This design was run with modified .lib files in place of the original ASAP7 PDK's. Gate delays, capacitances and power were changed (see the excerpt below), so these are not the results of the original ASAP7. The PDK's .lef, .gds and wire RC files are unchanged.

`src/rtl/serial_frame_pkg.sv`:
```
// Shared definitions for the serial frame receiver.
//   rx_state_e        : receiver FSM state encoding (3-bit)
//   DEF_WIDTH         : default data bits per frame
//   DEF_CLKS_PER_BIT  : default clocks per bit period
package serial_frame_pkg;

    localparam int DEF_WIDTH        = 8;
    localparam int DEF_CLKS_PER_BIT = 4;

    typedef enum logic [2:0] {
        ST_IDLE      = 3'd0,
        ST_START     = 3'd1,
        ST_DATA      = 3'd2,
        ST_STOP      = 3'd3,
        ST_WAIT_IDLE = 3'd4
    } rx_state_e;

endpackage

```
`src/rtl/serial_frame_rx_bit_timer.sv`:
```
// Bit-period timer for the serial frame receiver.
//   clk        : clock
//   reset_sync : synchronous active-high reset
//   clear      : hold the count at zero (receiver idle)
//   half_mode  : tick after half a bit period instead of a full one
//   tick       : high in the cycle whose closing edge is a sampling point
module bit_timer #(
    parameter int CLKS_PER_BIT = 4
) (
    input  logic clk,
    input  logic reset_sync,
    input  logic clear,
    input  logic half_mode,
    output logic tick
);

    localparam int CW = (CLKS_PER_BIT > 1) ? $clog2(CLKS_PER_BIT) : 1;
    localparam logic [CW-1:0] HALF_LAST = CW'(CLKS_PER_BIT / 2 - 1);
    localparam logic [CW-1:0] FULL_LAST = CW'(CLKS_PER_BIT - 1);

    logic [CW-1:0] cnt;

    // Tick decodes the registered count, so the edge that sees it is exactly
    // HALF (or CLKS_PER_BIT) edges after the clearing edge.
    assign tick = (cnt == (half_mode ? HALF_LAST : FULL_LAST));

    // Restarting on every tick re-aligns the full-period count to the
    // mid-bit sampling point found in half mode.
    always_ff @(posedge clk) begin
        if (reset_sync || clear || tick) cnt <= '0;
        else                             cnt <= cnt + 1'b1;
    end

endmodule

```
`src/rtl/serial_frame_rx.sv`:
```
// Serial frame receiver: start bit 0, WIDTH data bits LSB-first, stop bit 1,
// each CLKS_PER_BIT clocks long, sampled at bit-period centres.
//   clk        : sole clock
//   reset_sync : synchronous active-high reset, priority over everything
//   d          : serial line, idle high
//   q_data     : last correctly framed word
//   q_valid    : one-cycle strobe, q_data just updated
//   frame_err  : one-cycle strobe, stop bit sampled low
//   busy       : high in every state except IDLE
module serial_frame_rx
    import serial_frame_pkg::*;
#(
    parameter int WIDTH        = DEF_WIDTH,
    parameter int CLKS_PER_BIT = DEF_CLKS_PER_BIT
) (
    input  logic             clk,
    input  logic             reset_sync,
    input  logic             d,
    output logic [WIDTH-1:0] q_data,
    output logic             q_valid,
    output logic             frame_err,
    output logic             busy
);

    localparam int IW = $clog2(WIDTH + 1);

    rx_state_e        state;
    logic [WIDTH-1:0] shreg;
    logic [IW-1:0]    bit_idx;
    logic             tick;

    // Timer is held at zero while waiting for a start bit, so the edge that
    // detects the start leaves it at count 0.
    bit_timer #(.CLKS_PER_BIT(CLKS_PER_BIT)) u_timer (
        .clk        (clk),
        .reset_sync (reset_sync),
        .clear      ((state == ST_IDLE) || (state == ST_WAIT_IDLE)),
        .half_mode  (state == ST_START),
        .tick       (tick)
    );

    always_ff @(posedge clk) begin
        if (reset_sync) begin
            state     <= ST_IDLE;
            shreg     <= '0;
            bit_idx   <= '0;
            q_data    <= '0;
            q_valid   <= 1'b0;
            frame_err <= 1'b0;
            busy      <= 1'b0;
        end else begin
            q_valid   <= 1'b0;
            frame_err <= 1'b0;
            case (state)
                ST_IDLE: begin
                    if (!d) begin
                        state <= ST_START;
                        busy  <= 1'b1;
                    end
                end
                ST_START: begin
                    if (tick) begin
                        if (!d) begin
                            state   <= ST_DATA;
                            bit_idx <= '0;
                        end else begin
                            // Start bit did not survive to mid-bit: glitch.
                            state <= ST_IDLE;
                            busy  <= 1'b0;
                        end
                    end
                end
                ST_DATA: begin
                    if (tick) begin
                        // LSB arrives first, so new bits enter at the MSB.
                        shreg <= (shreg >> 1) | (WIDTH'(d) << (WIDTH - 1));
                        if (bit_idx == IW'(WIDTH - 1)) state <= ST_STOP;
                        else                           bit_idx <= bit_idx + 1'b1;
                    end
                end
                ST_STOP: begin
                    if (tick) begin
                        if (d) begin
                            q_data  <= shreg;
                            q_valid <= 1'b1;
                            state   <= ST_IDLE;
                            busy    <= 1'b0;
                        end else begin
                            frame_err <= 1'b1;
                            state     <= ST_WAIT_IDLE;
                        end
                    end
                end
                ST_WAIT_IDLE: begin
                    // A held-low line must go high before a new start counts.
                    if (d) begin
                        state <= ST_IDLE;
                        busy  <= 1'b0;
                    end
                end
                default: begin
                    state <= ST_IDLE;
                    busy  <= 1'b0;
                end
            endcase
        end
    end

endmodule

```
`config.mk`:
```
export PLATFORM = asap7
export DESIGN_NAME = serial_frame_rx
export DESIGN_NICKNAME = d
export VERILOG_FILES = /design/src/rtl/serial_frame_pkg.sv /design/src/rtl/serial_frame_rx_bit_timer.sv /design/src/rtl/serial_frame_rx.sv
export SDC_FILE = /design/constraint.sdc
export NUM_CORES = 1
export LEC_CHECK = 0
export ABC_AREA = 1
export ABC_CLOCK_PERIOD_IN_PS = 476
export BUFFER_PORTS_ARGS = -buffer_cell BUFx4_ASAP7_75t_R
export CAP_MARGIN = 15
export CORE_ASPECT_RATIO = 0.8
export CORE_MARGIN = 1.2
export CORE_UTILIZATION = 60
export CORNER = TC
export DETAILED_ROUTE_END_ITERATION = 7
export HOLD_SLACK_MARGIN = 6.0
export MAX_ROUTING_LAYER = M5
export PLACE_DENSITY = 0.82
export SYNTH_ARGS = -nofsm -noshare
export SYNTH_HDL_FRONTEND = slang
export SYNTH_SLANG_ARGS = --single-unit
export TC_NLDM_LIB_FILES = /design/modified/asap7sc7p5t_AO_RVT_TT_nldm_211120.lib /design/modified/asap7sc7p5t_INVBUF_RVT_TT_nldm_220122.lib /design/modified/asap7sc7p5t_OA_RVT_TT_nldm_211120.lib /design/modified/asap7sc7p5t_SIMPLE_RVT_TT_nldm_211120.lib /design/modified/asap7sc7p5t_SEQ_RVT_TT_nldm_220123.lib
```
`constraint.sdc`:
```
# times in ps, capacitances in fF
create_clock -name clk -period 476 [get_ports clk]
set_clock_uncertainty 15 [all_clocks]
set_input_delay 23.8 -clock clk [delete_from_list [all_inputs] [get_ports clk]]
set_output_delay 23.8 -clock clk [all_outputs]
set_load 1 [all_outputs]
```
`asap7_excerpts/config.mk`:
```
# Excerpt of asap7/config.mk
# The design's config.mk overrides what is set with ?=.
export DONT_USE_CELLS          = *x1p*_ASAP7* *xp*_ASAP7*
export DONT_USE_CELLS          += SDF* ICG*
export IO_PLACER_H             ?= M4
export IO_PLACER_V             ?= M5
export PLACE_DENSITY ?= 0.60
export MIN_ROUTING_LAYER       ?= M2
export MIN_CLK_ROUTING_LAYER   ?= M4
export MAX_ROUTING_LAYER       ?= M7
```
`asap7_excerpts/tech.lef`:
```
# Excerpt of asap7/lef/asap7_tech_1x_201209.lef
LAYER M1
  TYPE ROUTING ;
  DIRECTION VERTICAL ;
  PITCH 0.036 ;
  WIDTH 0.018 ;
END M1
LAYER M2
  TYPE ROUTING ;
  DIRECTION HORIZONTAL ;
  WIDTH 0.018 ;
  PITCH 0.045 0.036 ;
END M2
LAYER M3
  TYPE ROUTING ;
  DIRECTION VERTICAL ;
  PITCH 0.036 ;
  WIDTH 0.018 ;
END M3
LAYER M4
  TYPE ROUTING ;
  DIRECTION HORIZONTAL ;
  PITCH 0.048 ;
  WIDTH 0.024 ;
END M4
LAYER M5
  TYPE ROUTING ;
  DIRECTION VERTICAL ;
  PITCH 0.048 ;
  WIDTH 0.024 ;
END M5
LAYER M6
  TYPE ROUTING ;
  DIRECTION HORIZONTAL ;
  PITCH 0.064 ;
  WIDTH 0.032 ;
END M6
LAYER M7
  TYPE ROUTING ;
  DIRECTION VERTICAL ;
  PITCH 0.064 ;
  WIDTH 0.032 ;
  TYPE ROUTING ;
  DIRECTION VERTICAL ;
END M7
# Excerpt of asap7/lef/asap7sc7p5t_28_R_1x_220121a.lef
SITE asap7sc7p5t
  CLASS CORE ;
  SIZE 0.054 BY 0.270 ;
END asap7sc7p5t
```
`asap7_excerpts/setRC.tcl`:
```
# Excerpt of asap7/setRC.tcl
# kohm/um and fF/um, for estimates until the routed wires are extracted.
set_layer_rc -layer M2 -resistance 4.62311E-02 -capacitance 1.84542E-01
set_layer_rc -layer M3 -resistance 3.63251E-02 -capacitance 1.53955E-01
set_layer_rc -layer M4 -resistance 2.03083E-02 -capacitance 1.89434E-01
set_layer_rc -layer M5 -resistance 1.93005E-02 -capacitance 1.71593E-01
set_layer_rc -layer M6 -resistance 1.18619E-02 -capacitance 1.76146E-01
set_layer_rc -layer M7 -resistance 1.25311E-02 -capacitance 1.47030E-01
set_wire_rc -signal -resistance 3.23151E-02 -capacitance 1.73323E-01
set_wire_rc -clock -resistance 5.13971E-02 -capacitance 1.44549E-01
```
`asap7_excerpts/modified/cells.lib`:
```
/* modified .lib: these are not the original PDK's values */
/* An excerpt, not the whole library; the values are the modified ones that the flow read. It holds,
   for a selection of cell families, the type with the most instances after synthesis of run 1. Some
   cells of the worst setup path after synthesis of run 1 are included. Delay tables are given for
   some arcs of that path, cut to the rows and columns near its slews and loads. The other tables
   are samples, cut to their first index points. Units and nominal conditions, the same in each
   file, are given once. Other cells, attributes and tables are omitted. */
/* /design/modified/asap7sc7p5t_AO_RVT_TT_nldm_211120.lib (modified) */
library (asap7sc7p5t_AO_RVT_TT_nldm_211120) {
  delay_model : table_lookup;
  capacitive_load_unit (1,ff);
  leakage_power_unit : "1pW";
  time_unit : "1ps";
  voltage_unit : "1V";
  nom_voltage : 0.7;
  lu_table_template (delay_template_7x7_x1) {
    variable_1 : input_net_transition;
    variable_2 : total_output_net_capacitance;
  }
  power_lut_template (power_template_7x7_x1) {
    variable_1 : input_transition_time;
    variable_2 : total_output_net_capacitance;
  }
  cell (AOI21x1_ASAP7_75t_R) {
    area : 0.11664;
    leakage_power () {
      value : 106.646;
    }
    pin (Y) {
      direction : output;
      function : "(!A1 * !B) + (!A2 * !B)";
      timing () {
        related_pin : "A2";
        timing_sense : negative_unate;
        timing_type : combinational;
        cell_rise (delay_template_7x7_x1) {
          index_1 ("5, 10, 20");
          index_2 ("0.36, 0.72");
          values ( \
            "6.78853, 7.89512", \
            "7.85785, 8.95102", \
            "9.60121, 10.8696" \
          );
        }
      }
      internal_power () {
        related_pin : "B";
        when : "(!A1 * !A2)";
        rise_power (power_template_7x7_x1) {
          index_1 ("5, 10");
          index_2 ("0.36, 0.72, 1.44");
          values ( \
            "0.471802, 0.479143, 0.488101", \
            "0.461116, 0.470247, 0.478507" \
          );
        }
      }
    }
    pin (A1) {
      direction : input;
      capacitance : 1.10139;
    }
    pin (A2) {
      direction : input;
      capacitance : 0.953656;
    }
    pin (B) {
      direction : input;
      capacitance : 1.12303;
    }
  }
}
/* /design/modified/asap7sc7p5t_INVBUF_RVT_TT_nldm_220122.lib (modified) */
library (asap7sc7p5t_INVBUF_RVT_TT_nldm_211120) {
  lu_table_template (delay_template_7x7_x1) {
    variable_1 : input_net_transition;
    variable_2 : total_output_net_capacitance;
  }
  power_lut_template (power_template_7x7_x1) {
    variable_1 : input_transition_time;
    variable_2 : total_output_net_capacitance;
  }
  cell (BUFx6f_ASAP7_75t_R) {
    area : 0.1458;
    leakage_power () {
      value : 167.802;
    }
    pin (Y) {
      direction : output;
      function : "A";
      timing () {
        related_pin : "A";
        timing_sense : positive_unate;
        timing_type : combinational;
        cell_rise (delay_template_7x7_x1) {
          index_1 ("5, 10, 20");
          index_2 ("2.88, 5.76");
          values ( \
            "11.898, 13.8594", \
            "13.3001, 15.2575", \
            "15.9777, 17.9271" \
          );
        }
      }
    }
    pin (A) {
      direction : input;
      capacitance : 1.2149;
    }
  }
  cell (INVx1_ASAP7_75t_R) {
    area : 0.04374;
    leakage_power () {
      value : 42.4618;
    }
    pin (Y) {
      direction : output;
      function : "!A";
      internal_power () {
        related_pin : "A";
        rise_power (power_template_7x7_x1) {
          index_1 ("5, 10, 20");
          index_2 ("0.72, 1.44, 2.88");
          values ( \
            "0.205463, 0.210839, 0.214471", \
            "0.196441, 0.201512, 0.203065", \
            "0.193277, 0.196483, 0.202856" \
          );
        }
      }
    }
    pin (A) {
      direction : input;
      capacitance : 0.719116;
    }
  }
  cell (INVx2_ASAP7_75t_R) {
    area : 0.05832;
    pin (Y) {
      direction : output;
      function : "!A";
      timing () {
        related_pin : "A";
        timing_sense : negative_unate;
        timing_type : combinational;
        cell_rise (delay_template_7x7_x1) {
          index_1 ("10, 20, 40");
          index_2 ("1.44, 2.88, 5.76");
          values ( \
            "5.38158, 7.27181, 11.0115", \
            "7.19596, 9.63248, 13.5073", \
            "9.66479, 13.0543, 18.0773" \
          );
        }
      }
    }
    pin (A) {
      direction : input;
      capacitance : 1.38366;
    }
  }
}
/* /design/modified/asap7sc7p5t_OA_RVT_TT_nldm_211120.lib (modified) */
library (asap7sc7p5t_OA_RVT_TT_nldm_211120) {
  lu_table_template (delay_template_7x7_x1) {
    variable_1 : input_net_transition;
    variable_2 : total_output_net_capacitance;
  }
  cell (OA21x2_ASAP7_75t_R) {
    area : 0.10206;
    leakage_power () {
      value : 142.258;
    }
    pin (Y) {
      direction : output;
      function : "(A1 * B) + (A2 * B)";
      timing () {
        related_pin : "A1";
        timing_sense : positive_unate;
        timing_type : combinational;
        cell_rise (delay_template_7x7_x1) {
          index_1 ("5, 10, 20");
          index_2 ("1.44, 2.88");
          values ( \
            "18.09, 21.2529", \
            "19.3944, 22.5551", \
            "22.2334, 25.3462" \
          );
        }
      }
    }
    pin (A1) {
      direction : input;
      capacitance : 0.565778;
    }
    pin (A2) {
      direction : input;
      capacitance : 0.596589;
    }
    pin (B) {
      direction : input;
      capacitance : 0.584107;
    }
  }
}
/* /design/modified/asap7sc7p5t_SIMPLE_RVT_TT_nldm_211120.lib (modified) */
library (asap7sc7p5t_SIMPLE_RVT_TT_nldm_211120) {
  lu_table_template (delay_template_7x7_x1) {
    variable_1 : input_net_transition;
    variable_2 : total_output_net_capacitance;
  }
  cell (AND3x1_ASAP7_75t_R) {
    area : 0.08748;
    leakage_power () {
      value : 68.5168;
    }
    pin (Y) {
      direction : output;
      function : "(A * B * C)";
    }
    pin (A) {
      direction : input;
      capacitance : 0.660526;
    }
    pin (B) {
      direction : input;
      capacitance : 0.619377;
    }
    pin (C) {
      direction : input;
      capacitance : 0.618565;
    }
  }
  cell (AND3x2_ASAP7_75t_R) {
    area : 0.10206;
    pin (Y) {
      direction : output;
      function : "(A * B * C)";
      timing () {
        related_pin : "A";
        timing_sense : positive_unate;
        timing_type : combinational;
        cell_rise (delay_template_7x7_x1) {
          index_1 ("5, 10, 20");
          index_2 ("1.44, 2.88");
          values ( \
            "17.2136, 19.9249", \
            "18.0625, 20.8401", \
            "19.8854, 22.5796" \
          );
        }
      }
    }
    pin (A) {
      direction : input;
      capacitance : 0.661313;
    }
    pin (B) {
      direction : input;
      capacitance : 0.616902;
    }
    pin (C) {
      direction : input;
      capacitance : 0.654208;
    }
  }
  cell (NAND2x2_ASAP7_75t_R) {
    area : 0.1458;
    pin (Y) {
      direction : output;
      function : "(!A) + (!B)";
      timing () {
        related_pin : "B";
        timing_sense : negative_unate;
        timing_type : combinational;
        cell_fall (delay_template_7x7_x1) {
          index_1 ("5, 10, 20, 40");
          index_2 ("2.88, 5.76, 11.52");
          values ( \
            "7.58369, 11.1783, 18.2975", \
            "9.00351, 12.6266, 19.7459", \
            "11.4162, 15.3778, 22.4293", \
            "14.677, 20.0707, 28.3178" \
          );
        }
      }
    }
    pin (A) {
      direction : input;
      capacitance : 1.84517;
    }
    pin (B) {
      direction : input;
      capacitance : 1.95794;
    }
  }
  cell (NAND3x1_ASAP7_75t_R) {
    area : 0.16038;
    leakage_power () {
      value : 65.5122;
    }
    pin (Y) {
      direction : output;
      function : "(!A) + (!B) + (!C)";
    }
    pin (A) {
      direction : input;
      capacitance : 1.24184;
    }
    pin (B) {
      direction : input;
      capacitance : 1.20992;
    }
    pin (C) {
      direction : input;
      capacitance : 1.15968;
    }
  }
  cell (NOR2x1_ASAP7_75t_R) {
    area : 0.08748;
    leakage_power () {
      value : 41.852;
    }
    pin (Y) {
      direction : output;
      function : "(!A * !B)";
      timing () {
        related_pin : "A";
        timing_sense : negative_unate;
        timing_type : combinational;
        cell_rise (delay_template_7x7_x1) {
          index_1 ("5, 10, 20");
          index_2 ("0.72, 1.44, 2.88");
          values ( \
            "8.83134, 11.501, 16.7604", \
            "10.2621, 12.9529, 18.2395", \
            "12.5337, 15.5278, 20.8429" \
          );
        }
      }
    }
    pin (A) {
      direction : input;
      capacitance : 0.821115;
    }
    pin (B) {
      direction : input;
      capacitance : 0.834088;
    }
  }
  cell (XNOR2x1_ASAP7_75t_R) {
    area : 0.17496;
    leakage_power () {
      value : 116.174;
    }
    pin (Y) {
      direction : output;
      function : "(A * B) + (!A * !B)";
      timing () {
        related_pin : "A";
        timing_sense : positive_unate;
        timing_type : combinational;
        when : "B";
        cell_rise (delay_template_7x7_x1) {
          index_1 ("5, 10, 20");
          index_2 ("0.72, 1.44, 2.88");
          values ( \
            "10.8644, 12.0891, 14.0434", \
            "11.6735, 12.8444, 14.8436", \
            "13.4379, 14.6029, 16.6256" \
          );
        }
      }
    }
    pin (A) {
      direction : input;
      capacitance : 1.7323;
    }
    pin (B) {
      direction : input;
      capacitance : 1.72864;
    }
  }
}
/* /design/modified/asap7sc7p5t_SEQ_RVT_TT_nldm_220123.lib (modified) */
library (asap7sc7p5t_SEQ_RVT_TT_nldm_220123) {
  lu_table_template (delay_template_7x7) {
    variable_1 : input_net_transition;
    variable_2 : total_output_net_capacitance;
  }
  power_lut_template (passive_power_template_7x1) {
    variable_1 : input_transition_time;
  }
  cell (DFFHQNx1_ASAP7_75t_R) {
    area : 0.2916;
    leakage_power () {
      value : 181.492;
    }
    pin (QN) {
      direction : output;
      function : "IQN";
      timing () {
        related_pin : "CLK";
        timing_sense : non_unate;
        timing_type : rising_edge;
        cell_fall (delay_template_7x7) {
          index_1 ("5, 10, 20");
          index_2 ("1.44, 2.88, 5.76, 11.52");
          values ( \
            "47.0851, 54.8188, 66.3752, 85.5626", \
            "48.7008, 56.4353, 67.9921, 87.1748", \
            "51.7446, 59.4775, 71.0372, 90.2266" \
          );
        }
      }
    }
    pin (CLK) {
      direction : input;
      capacitance : 0.365547;
      internal_power () {
        when : "(!D * !QN)";
        fall_power (passive_power_template_7x1) {
          index_1 ("5, 10");
          values ( \
            "0.77468, 0.770047" \
          );
        }
      }
    }
    pin (D) {
      direction : input;
      capacitance : 0.430293;
    }
    ff (IQN,IQNN) {
      clocked_on : "CLK";
      next_state : "!D";
    }
  }
}
```
(results with the modified .lib)
**Use of the excerpt's cells after synthesis of run 1**

Cells by type:

| library cell | count | area of all instances (sq um) |
|---|---|---|
| AOI21x1 | 29 | 3.383 |
| DFFHQNx1 | 28 | 8.165 |
| INVx1 | 24 | 1.050 |
| NAND3x1 | 5 | 0.802 |
| AND3x1 | 5 | 0.437 |
| NAND2x2 | 3 | 0.437 |
| OA21x2 | 3 | 0.306 |
| NOR2x1 | 3 | 0.262 |
| INVx2 | 3 | 0.175 |
| BUFx6f | 2 | 0.292 |
| AND3x2 | 2 | 0.204 |
| XNOR2x1 | 1 | 0.175 |
| other types (19) | 52 | 6.226 |
| all cells | 160 | 21.914 |

**Slew, load and delay along the worst setup path after synthesis of run 1**

No wires, ideal clock.

- Path type: reg2reg
- Clock arrival at the launching flip-flop: 0.0 ps

Arcs:

| library cell | timing arc | edge in and out | input transition (ps) | load (fF) | arc delay (ps) |
|---|---|---|---|---|---|
| DFFHQNx1 | CLK to QN | rise to fall | 0.0 | 4.10 | 58.1 |
| INVx2 | A to Y | fall to rise | 39.7 | 2.48 | 12.1 |
| AND3x2 | A to Y | rise to rise | 13.7 | 2.79 | 21.3 |
| NAND2x2 | B to Y | rise to fall | 13.1 | 3.06 | 10.0 |
| NAND2x2 | B to Y | fall to rise | 14.4 | 5.39 | 17.2 |
| NAND2x2 | B to Y | rise to fall | 26.2 | 7.54 | 19.1 |
| AO21x1 | A1 to Y | fall to fall | 25.6 | 0.95 | 20.8 |
| AOI21x1 | A2 to Y | fall to rise | 9.4 | 0.43 | 7.9 |

- Data arrival time: 166.5 ps
- Required time: 442.2 ps
- Path slack: 275.7 ps

(results with the modified .lib)
==> results.cfg, run 1 <==
[pwr]
p_sw_mw = 0.0734
powerDensity_nw_per_um2 = 9460
max-vdd-ir-drop_mv = 2.39
power_frac_seq_pct = 51.4
p_comb_share_pct = 37.6
p_int_mw = 0.155
swShare_pct = 32.2
p_leak_nw = 15.6
p_clk_share_pct = 11.0

[routing]
routed-wl-m3_microns = 144
wl_m2_microns = 138
drt_iter0_drc = 4
wl_microns = 312
drc = 0
dr.pass1.iters = 2
wl_m4_microns = 21
vias = 1296
vias_per_cell = 6.08
drt-wirelength-per-cell_microns = 1.46
ant_nets = 0

[sta]
worst_slack_ps = 240
grt_setup_unrepaired = no
period_share_pct = 49.5
timing_hold_violations_final = 0
period_needed_ps = 236
maxSlewViolCount = 0
max_freq_ghz = 4.24
maxSlewHeadroom_pct = 66.5
tns_ps = 0
worstMarginPinSlew_ps = 107
setup_viol = 0

[synthesis]
yosys.area.top_type_share_pct = 37.3
yosys-top-cells-count = 29 x AOI21x1, 28 x DFFHQNx1, 24 x INVx1
yosysWarningCount = 1
synthArstFlopShare_pct = 0
avgSynthCellArea_sq_um = 0.137
syn_nets = 163
ys_types = 31
yosys_most_used_dff = DFFHQNx1
synth_top_cell_by_area = DFFHQNx1
ys_seq_area_share_pct = 37.3
netlist_instances = 160
synth_area_leaders = DFFHQNx1 37%, AOI21x1 15%, AO21x1 8.4%
netlist_area_sq_um = 21.9
synth_seq_cells = 28
synth_most_common_cell = AOI21x1

[global_route]
grt_pass1_wl_microns = 536
overflow = 0
grt_pass1_vias = 1196
track_usage_pct = 7.33
grt_max_degree = 24

[finish]
num_antenna_cells = 0
nFillCells = 155
area_growth_pct = 10.1
multi_input_area_sq_um = 11.4
seq_area_sq_um = 8.16
finalNetCount = 180
final_cell_area_sq_um = 24.1
drive_above_1_share_pct = 28.6

[critical_path]
cp_max_fo = 10
end_kind = flip-flop
critPathMaxStageDelay_ps = 97
crit_type = reg -> reg
start_kind = flip-flop
arrival_ps = 248
path_cells = INVx3, NOR2x2, AND5x2, INVx3, AO21x1, AOI21x1
crit_top_cell = INVx3
crit_required_ps = 488
crit_slowest_cell = DFFHQNx1

[die]
fp.dieW_microns = 9.16
rows = 19
die_area_sq_um = 71.5
die_h_microns = 7.81
ios = 14
start_util_pct = 63.8
core_sq_um = 34.4

[cts]
clockBufferDepth = 2
cts_tree = done
cts_resized = 0
cts_buffers = 3
clock_sinks = 28
clk_pin_slew_worst_paths_ps = 30
root_buffer = BUFx2
htreeDepth = 1
clk_latency_ps = 38

[placed_design]
portBuffers = 13
place_congestion = 0.540
hpwl_microns = 238
placedInstanceArea_sq_um = 23.5
dp_worst_setup_slack_ps = 245

[outcome]
status = finished clean

[run]
max_cap_viol_count = 0

[worst_hold_path]
hp-class = in -> reg
## stage by stage
stage | std cells | util (%) | hold slack (ps) | total power [mW]
after global placement | 205 | 68.5 | 30.4 | 0.205
after global routing | 213 | 70.2 | 12.1 | 0.235
after detailed placement | 205 | 68.5 | 30.9 | 0.206
final | 213 | 70.2 | 14.3 | 0.228
after CTS | 213 | 70.2 | 12.9 | 0.229
after floorplan | 160 | - | 18.4 | 0.208
## final timing paths
kind | start | to | slack (ps) | depth (start not counted)
worst min register to register | shreg[0] | q_data[0] | 30 | 1
worst min-delay path | d | shreg[7] | 14 | 4
worst max register to register | state[2] | q_data[4] | 240 | 6
worst max-delay path | state[2] | q_data[4] | 240 | 6
## power by group through the flow
stage,sequential [mW],clock (mW),combinational (mW)
3_5_place_dp,0.122,0,0.0840
6_report,0.117,0.0251,0.0859
5_1_grt,0.118,0.0270,0.0898
4_1_cts,0.117,0.0254,0.0858
2_1_floorplan,0.113,0,0.0953
3_3_place_gp,0.121,0,0.0835
## layout make-up
type	instances	share of cell area (%)
sequential	28	33.8
clock buffer	3	0.906
tap	38	4.59
multi-input combinational	95	47.1
inverter	31	6.53
timing repair buffer	18	7.01
## what timing repair did
action,in CTS,in global routing
hold buffers,5,0
setup buffers,0,0
endpoints found under the hold margin,13,0
## routing by layer
| metal | vias to the layer above | global-route usage (%) | share of wire [%] |
|---|---|---|---|
| M4 | 9 | 1.88 | 6.7 |
| M3 | 52 | 11.0 | 46 |
| M6 | 0 | - | 0 |
| M5 | 0 | 0.989 | 2.6 |
| M2 | 675 | 13.3 | 44 |
| M1 | 560 | - | - |
| M7 | - | - | 0 |
## state kept, by name (all words and copies together), names as in the netlist
name,cells
q_data,8
q_valid,1
bit_idx,4
state,3
u_timer.cnt,2
shreg,8
busy,1
frame_err,1
## critical path: cells and delay by family (launching register included)
kind,cells,cell delay (ps)
AO/OA/AOI/OAI,2,28
AND/OR/NAND/NOR,2,52
flip-flops,1,97
buffers and inverters,2,26
## cells in the final DEF, fill, tap and decap left out, drive strengths merged
cell,count
AND2,4
AND3,9
AND4,4
AND5,2
AO21,21
AO211,1
AO31,2
AOI21,29
AOI211,1
BUF,21
DFFHQN,28
INV,31
NAND2,5
NAND3,5
NOR2,4
OA21,3
OAI21,2
XNOR2,1
XOR2,2
## cells by family (layout without fill, tap and decap cells)
logic type	count (synthesis)	in the layout	share of synthesized area [%]
AO/OA/AOI/OAI	59	59	30.3
buffers and inverters	37	52	10.8
XOR/XNOR	3	3	2.33
AND/OR/NAND/NOR	33	33	19.3
flip-flops	28	28	37.3
(Power assumes the default switching activity.)
==> run 2, diff against run 1 <==
Settings changed: ABC_CLOCK_PERIOD_IN_PS 476 to 230, CORE_UTILIZATION 60 to 59, PLACE_DENSITY 0.82 to 0.81.
Clock period 476 ps to 230 ps, I/O delays scaled along.
(results with the modified .lib)
==> run 2 against run 1 <==
Net effect: critical path depth unchanged; power increased by 110%; wire length increased by 8.0%; sequential cell count unchanged; first-iteration DRC count increased to 8.0 times the previous value; fmax increased by 13%; sequential power increased by 94%; register-to-register slack got worse by 220 ps; global-route usage increased by 0.61 points; clock power increased by 110%; sequential share of layout area decreased by 0.95 points; final area increased by 2.9%; critical path type unchanged; largest cell class unchanged.
==> results.cfg, run 2 (synthesis results as in run 1) <==
[critical_path]
end_kind = flip-flop
worst-path-buf-inv = 0
path_delay_family = simple AND/OR/NAND/NOR gates
r2r.worst_path.cells = 6
r2r_start = state[0]
crit_top_cell = NAND2x2
critPathMaxStageDelay_ps = 80
crit_type = reg -> reg
cp_max_fo = 8
rrSetupSlack_ps = 22
arrival_ps = 223
startpoint = state[0]
start_kind = flip-flop
crit_required_ps = 245
crit_slowest_cell = DFFHQNx1
path_cells = AND3x4, NAND2x2, NAND2x2, NAND2x1, AOI21x1, AND2x2
path_depth = 6

[pwr]
p_clk_share_pct = 11.0
swShare_pct = 32.2
p_leak_nw = 16.2
p_comb_share_pct = 42.4
p_int_mw = 0.330
power_frac_seq_pct = 46.6
p_sw_mw = 0.157
max-vdd-ir-drop_mv = 5.88
powerDensity_nw_per_um2 = 19600

[routing]
wl_microns = 337
wl_m2_microns = 147
drt_iter0_drc = 32
vias = 1394
routed-wl-m3_microns = 160
ant_nets = 0
drt-wirelength-per-cell_microns = 1.52
vias_per_cell = 6.31
wl_m4_microns = 25
dr.pass1.iters = 2
drc = 0

[die]
start_util_pct = 63.3
fp.dieW_microns = 9.21
ios = 14
die_h_microns = 7.85
rows = 19
die_area_sq_um = 72.3
core_sq_um = 34.6

[outcome]
status = finished clean

[finish]
area_growth_pct = 13.3
finish.utilization_pct = 71.7
seq_area_sq_um = 8.16
top_regs = q_data (8), shreg (8), bit_idx (4)
layout_commonest_cell = AOI21x1
multi_input_area_sq_um = 11.4
num_antenna_cells = 0
drive_above_1_share_pct = 31.7
finalNetCount = 188
layout_common_cells = 29 x AOI21x1, 28 x DFFHQNx1, 24 x INVx1
nFillCells = 169

[cts]
clock_sinks = 28
htreeDepth = 1
root_buffer = BUFx2
clockBufferDepth = 2
cts_buffers = 3
clk_latency_ps = 39
clk_pin_slew_worst_paths_ps = 31
cts_tree = done

[sta]
max_freq_ghz = 4.80
tns_ps = 0
period_needed_ps = 208
period_share_pct = 90.6
grt_setup_unrepaired = no
timing_hold_violations_final = 0
setup_viol = 0
holdWs_ps = 7.05
worstMarginPinSlew_ps = 68.4
maxSlewHeadroom_pct = 78.6
maxSlewViolCount = 0

[global_route]
grt_pass1_wl_microns = 572
grt_pass1_vias = 1299
track_usage_pct = 7.94
grt_max_degree = 15
overflow = 0

[worst_hold_path]
whs_path_depth = 5
holdCritStartpoint = reset_sync
hp-class = in -> reg

[placed_design]
hpwl_microns = 246
portBuffers = 13
place_congestion = 0.534

[run]
max_cap_viol_count = 0
## run 2: cell types whose count changed in the layout (fill, tap and decap cells not counted), sizes merged
cell / before / now
BUF: 21 / 29
## run 2: power by group through the flow
| stage | combinational [mW] | sequential, mW | clock [mW] |
|---|---|---|---|
| 6_report | 0.206 | 0.227 | 0.0536 |
| 4_1_cts | 0.206 | 0.227 | 0.0530 |
| 3_3_place_gp | 0.201 | 0.235 | 0 |
| 2_1_floorplan | 0.197 | 0.234 | 0 |
| 5_1_grt | 0.216 | 0.227 | 0.0569 |
| 3_5_place_dp | 0.204 | 0.236 | 0 |
## run 2: tightest hold or removal path: stages
cell	delay, ps
BUFx2	11
BUFx2	12
BUFx4	24
AO21x1	14
AOI21x1	5
## run 2: final timing paths
kind                 to
min reg2reg   q_data[0]
min           q_data[0]
max          bit_idx[0]
max reg2reg  bit_idx[0]
## run 2: layer usage
metal	vias up	track usage, %	part of all wire [%]
M2	750	14.5	44
M4	6	2.05	7.4
M3	61	12.2	47
M6	0	-	0
M7	-	-	0
M5	0	0.552	1.2
M1	577	-	-
## run 2: cell type report
type,count,area share [%]
clock buffers,3,0.881
inverters,31,6.34
multi-input cells,95,45.8
flip-flops and latches,28,32.9
well taps,38,4.46
repair buffers,26,9.63
## run 2: timing repair
action / in CTS / in global routing
resized for setup: 0 / 0
setup buffers: 0 / 0
endpoints found under the hold margin: 28 / 0
hold buffers: 5 / 0
## run 2: metrics by stage
stage | instances | total power [mW] | setup slack (ps) | area [sq um]
2_1_floorplan | 160 | 0.431 | 29.7 | 21.9
3_3_place_gp | 213 | 0.436 | 25.7 | 24.2
3_5_place_dp | 213 | 0.439 | 22.8 | 24.2
4_1_cts | 221 | 0.486 | 20.8 | 24.8
5_1_grt | 221 | 0.500 | 14.6 | 24.8
6_report | 221 | 0.487 | 21.6 | 24.8
==> run 3, diff against run 2 <==
Settings changed: PLACE_DENSITY 0.81 to not set, PLACE_DENSITY_LB_ADDON set to 0.3.
(results with the modified .lib)
==> run 3 against run 2 <==
Net effect: global-route usage grew 0.25 points; clock-buffer cell count unchanged; via count grew 1.1%; die area unchanged; largest cell class unchanged; wire length is 1.8% higher; critical path depth is 2 higher; fmax shrank 0.79%.
==> results.cfg, run 3 (synthesis results as in run 1) <==
[routing]
top_layer_used = M5
vias_per_cell = 6.29
routed-wl-m3_microns = 162
drc = 0
wl_microns = 343
wl_m4_microns = 27
ant_nets = 0
drt_iter0_drc = 33
dr.pass1.iters = 2
vias = 1409
wl_m2_microns = 147
drt-wirelength-per-cell_microns = 1.53

[die]
start_util_pct = 63.3
die_h_microns = 7.85
core_sq_um = 34.6
ios = 14
die_area_sq_um = 72.3
fp.dieW_microns = 9.21
rows = 19

[cts]
cts_resized = 0
clk_pin_slew_worst_paths_ps = 32
clk_latency_ps = 39
postCtsSetupBuffers = 0
cts_tree = done
clock_sinks = 28
cts_buffers = 3
htreeDepth = 1
clockBufferDepth = 2
root_buffer = BUFx2
ctsHoldBuffers = 7

[worst_hold_path]
whs_path_depth = 6
hp-class = in -> reg

[sta]
worstMarginPinSlew_ps = 83.9
grt_setup_unrepaired = no
tns_ps = 0
period_needed_ps = 210
setup_viol = 0
maxSlewHeadroom_pct = 73.8
period_share_pct = 91.3
timing_hold_violations_final = 0
max_freq_ghz = 4.76
maxSlewViolCount = 0

[placed_design]
portBuffers = 13
place_congestion = 0.534
hpwl_microns = 258

[finish]
finish.utilization_pct = 72.3
layout_common_cells = 29 x AOI21x1, 28 x DFFHQNx1, 25 x INVx1
drive_above_1_share_pct = 32.3
layout_commonest_cell = AOI21x1
top_regs = q_data (8), shreg (8), bit_idx (4)
area_growth_pct = 14.2
nFillCells = 185
num_antenna_cells = 0
finalNetCount = 190

[pwr]
max-vdd-ir-drop_mv = 5.19
p_leak_nw = 16.3
powerDensity_nw_per_um2 = 19700

[critical_path]
end_kind = flip-flop
start_kind = flip-flop
crit_type = reg -> reg
cp_max_fo = 8
r2r.worst_path.cells = 8
crit_required_ps = 245
arrival_ps = 225

[outcome]
status = finished clean

[global_route]
grt_max_degree = 25
overflow = 0
grt_pass1_wl_microns = 592
grt_pass1_vias = 1322
track_usage_pct = 8.19

[run]
max_cap_viol_count = 0
-- run 3: cell types whose count changed in the layout (fill, tap and decap cells not counted) --
cell | before | now
BUFx2 | 8 | 10
INVx1 | 24 | 25
-- run 3: worst max-delay path: stages (launching register included) --
cell	delay [ps]
DFFHQNx1	57
BUFx3	24
INVx5	8
AND3x4	20
NAND2x2	14
NAND2x2	24
NAND2x1	13
AOI21x1	10
AND2x2	14
-- run 3: through the flow --
stage / instances / hold WS [ps] / worst slack (ps) / total power, mW / area, sq um
6_report: 224 / 8.37 / 19.9 / 0.492 / 25.0
5_1_grt: 224 / 9.12 / 12.7 / 0.505 / 25.0
4_1_cts: 224 / 8.11 / 21.7 / 0.493 / 25.0
3_5_place_dp: 213 / 27.8 / 24.6 / 0.440 / 24.2
3_3_place_gp: 213 / 27.6 / 29.1 / 0.436 / 24.2
2_1_floorplan: 160 / 6.07 / 29.7 / 0.431 / 21.9
-- run 3: path summary, 6_finish.rpt --
path	slack [ps]	from	end
worst max-delay path	20	state[1]	bit_idx[0]
worst max register to register	20	state[1]	bit_idx[0]
worst min-delay path	8	d	busy
worst min register to register	31	shreg[0]	q_data[0]
-- run 3: final cells by class --
cell class,instances,area (sq um),share of cell area (%)
Clock buffer,3,0.219,0.874
Timing Repair Buffer,28,2.54,10.1
Clock inverter,1,0.0437,0.175
Inverter,31,1.57,6.29
Tap cell,38,1.11,4.43
Sequential cell,28,8.16,32.6
Multi-Input combinational cell,95,11.4,45.5
-- run 3: per-layer routing --
layer,track usage [%],up-vias
M5,0.982,0
M6,-,0
M3,12.6,57
M1,-,583
M7,-,-
M4,2.10,10
M2,14.6,759
-- run 3: report_power, final --
| group | leakage [nW] | switching [mW] | internal, mW |
|---|---|---|---|
| clock network | 0.105 | 0.0365 | 0.0201 |
| logic | 11.3 | 0.115 | 0.0971 |
| registers | 4.86 | 0.00694 | 0.216 |
| total | 16.3 | 0.159 | 0.334 |
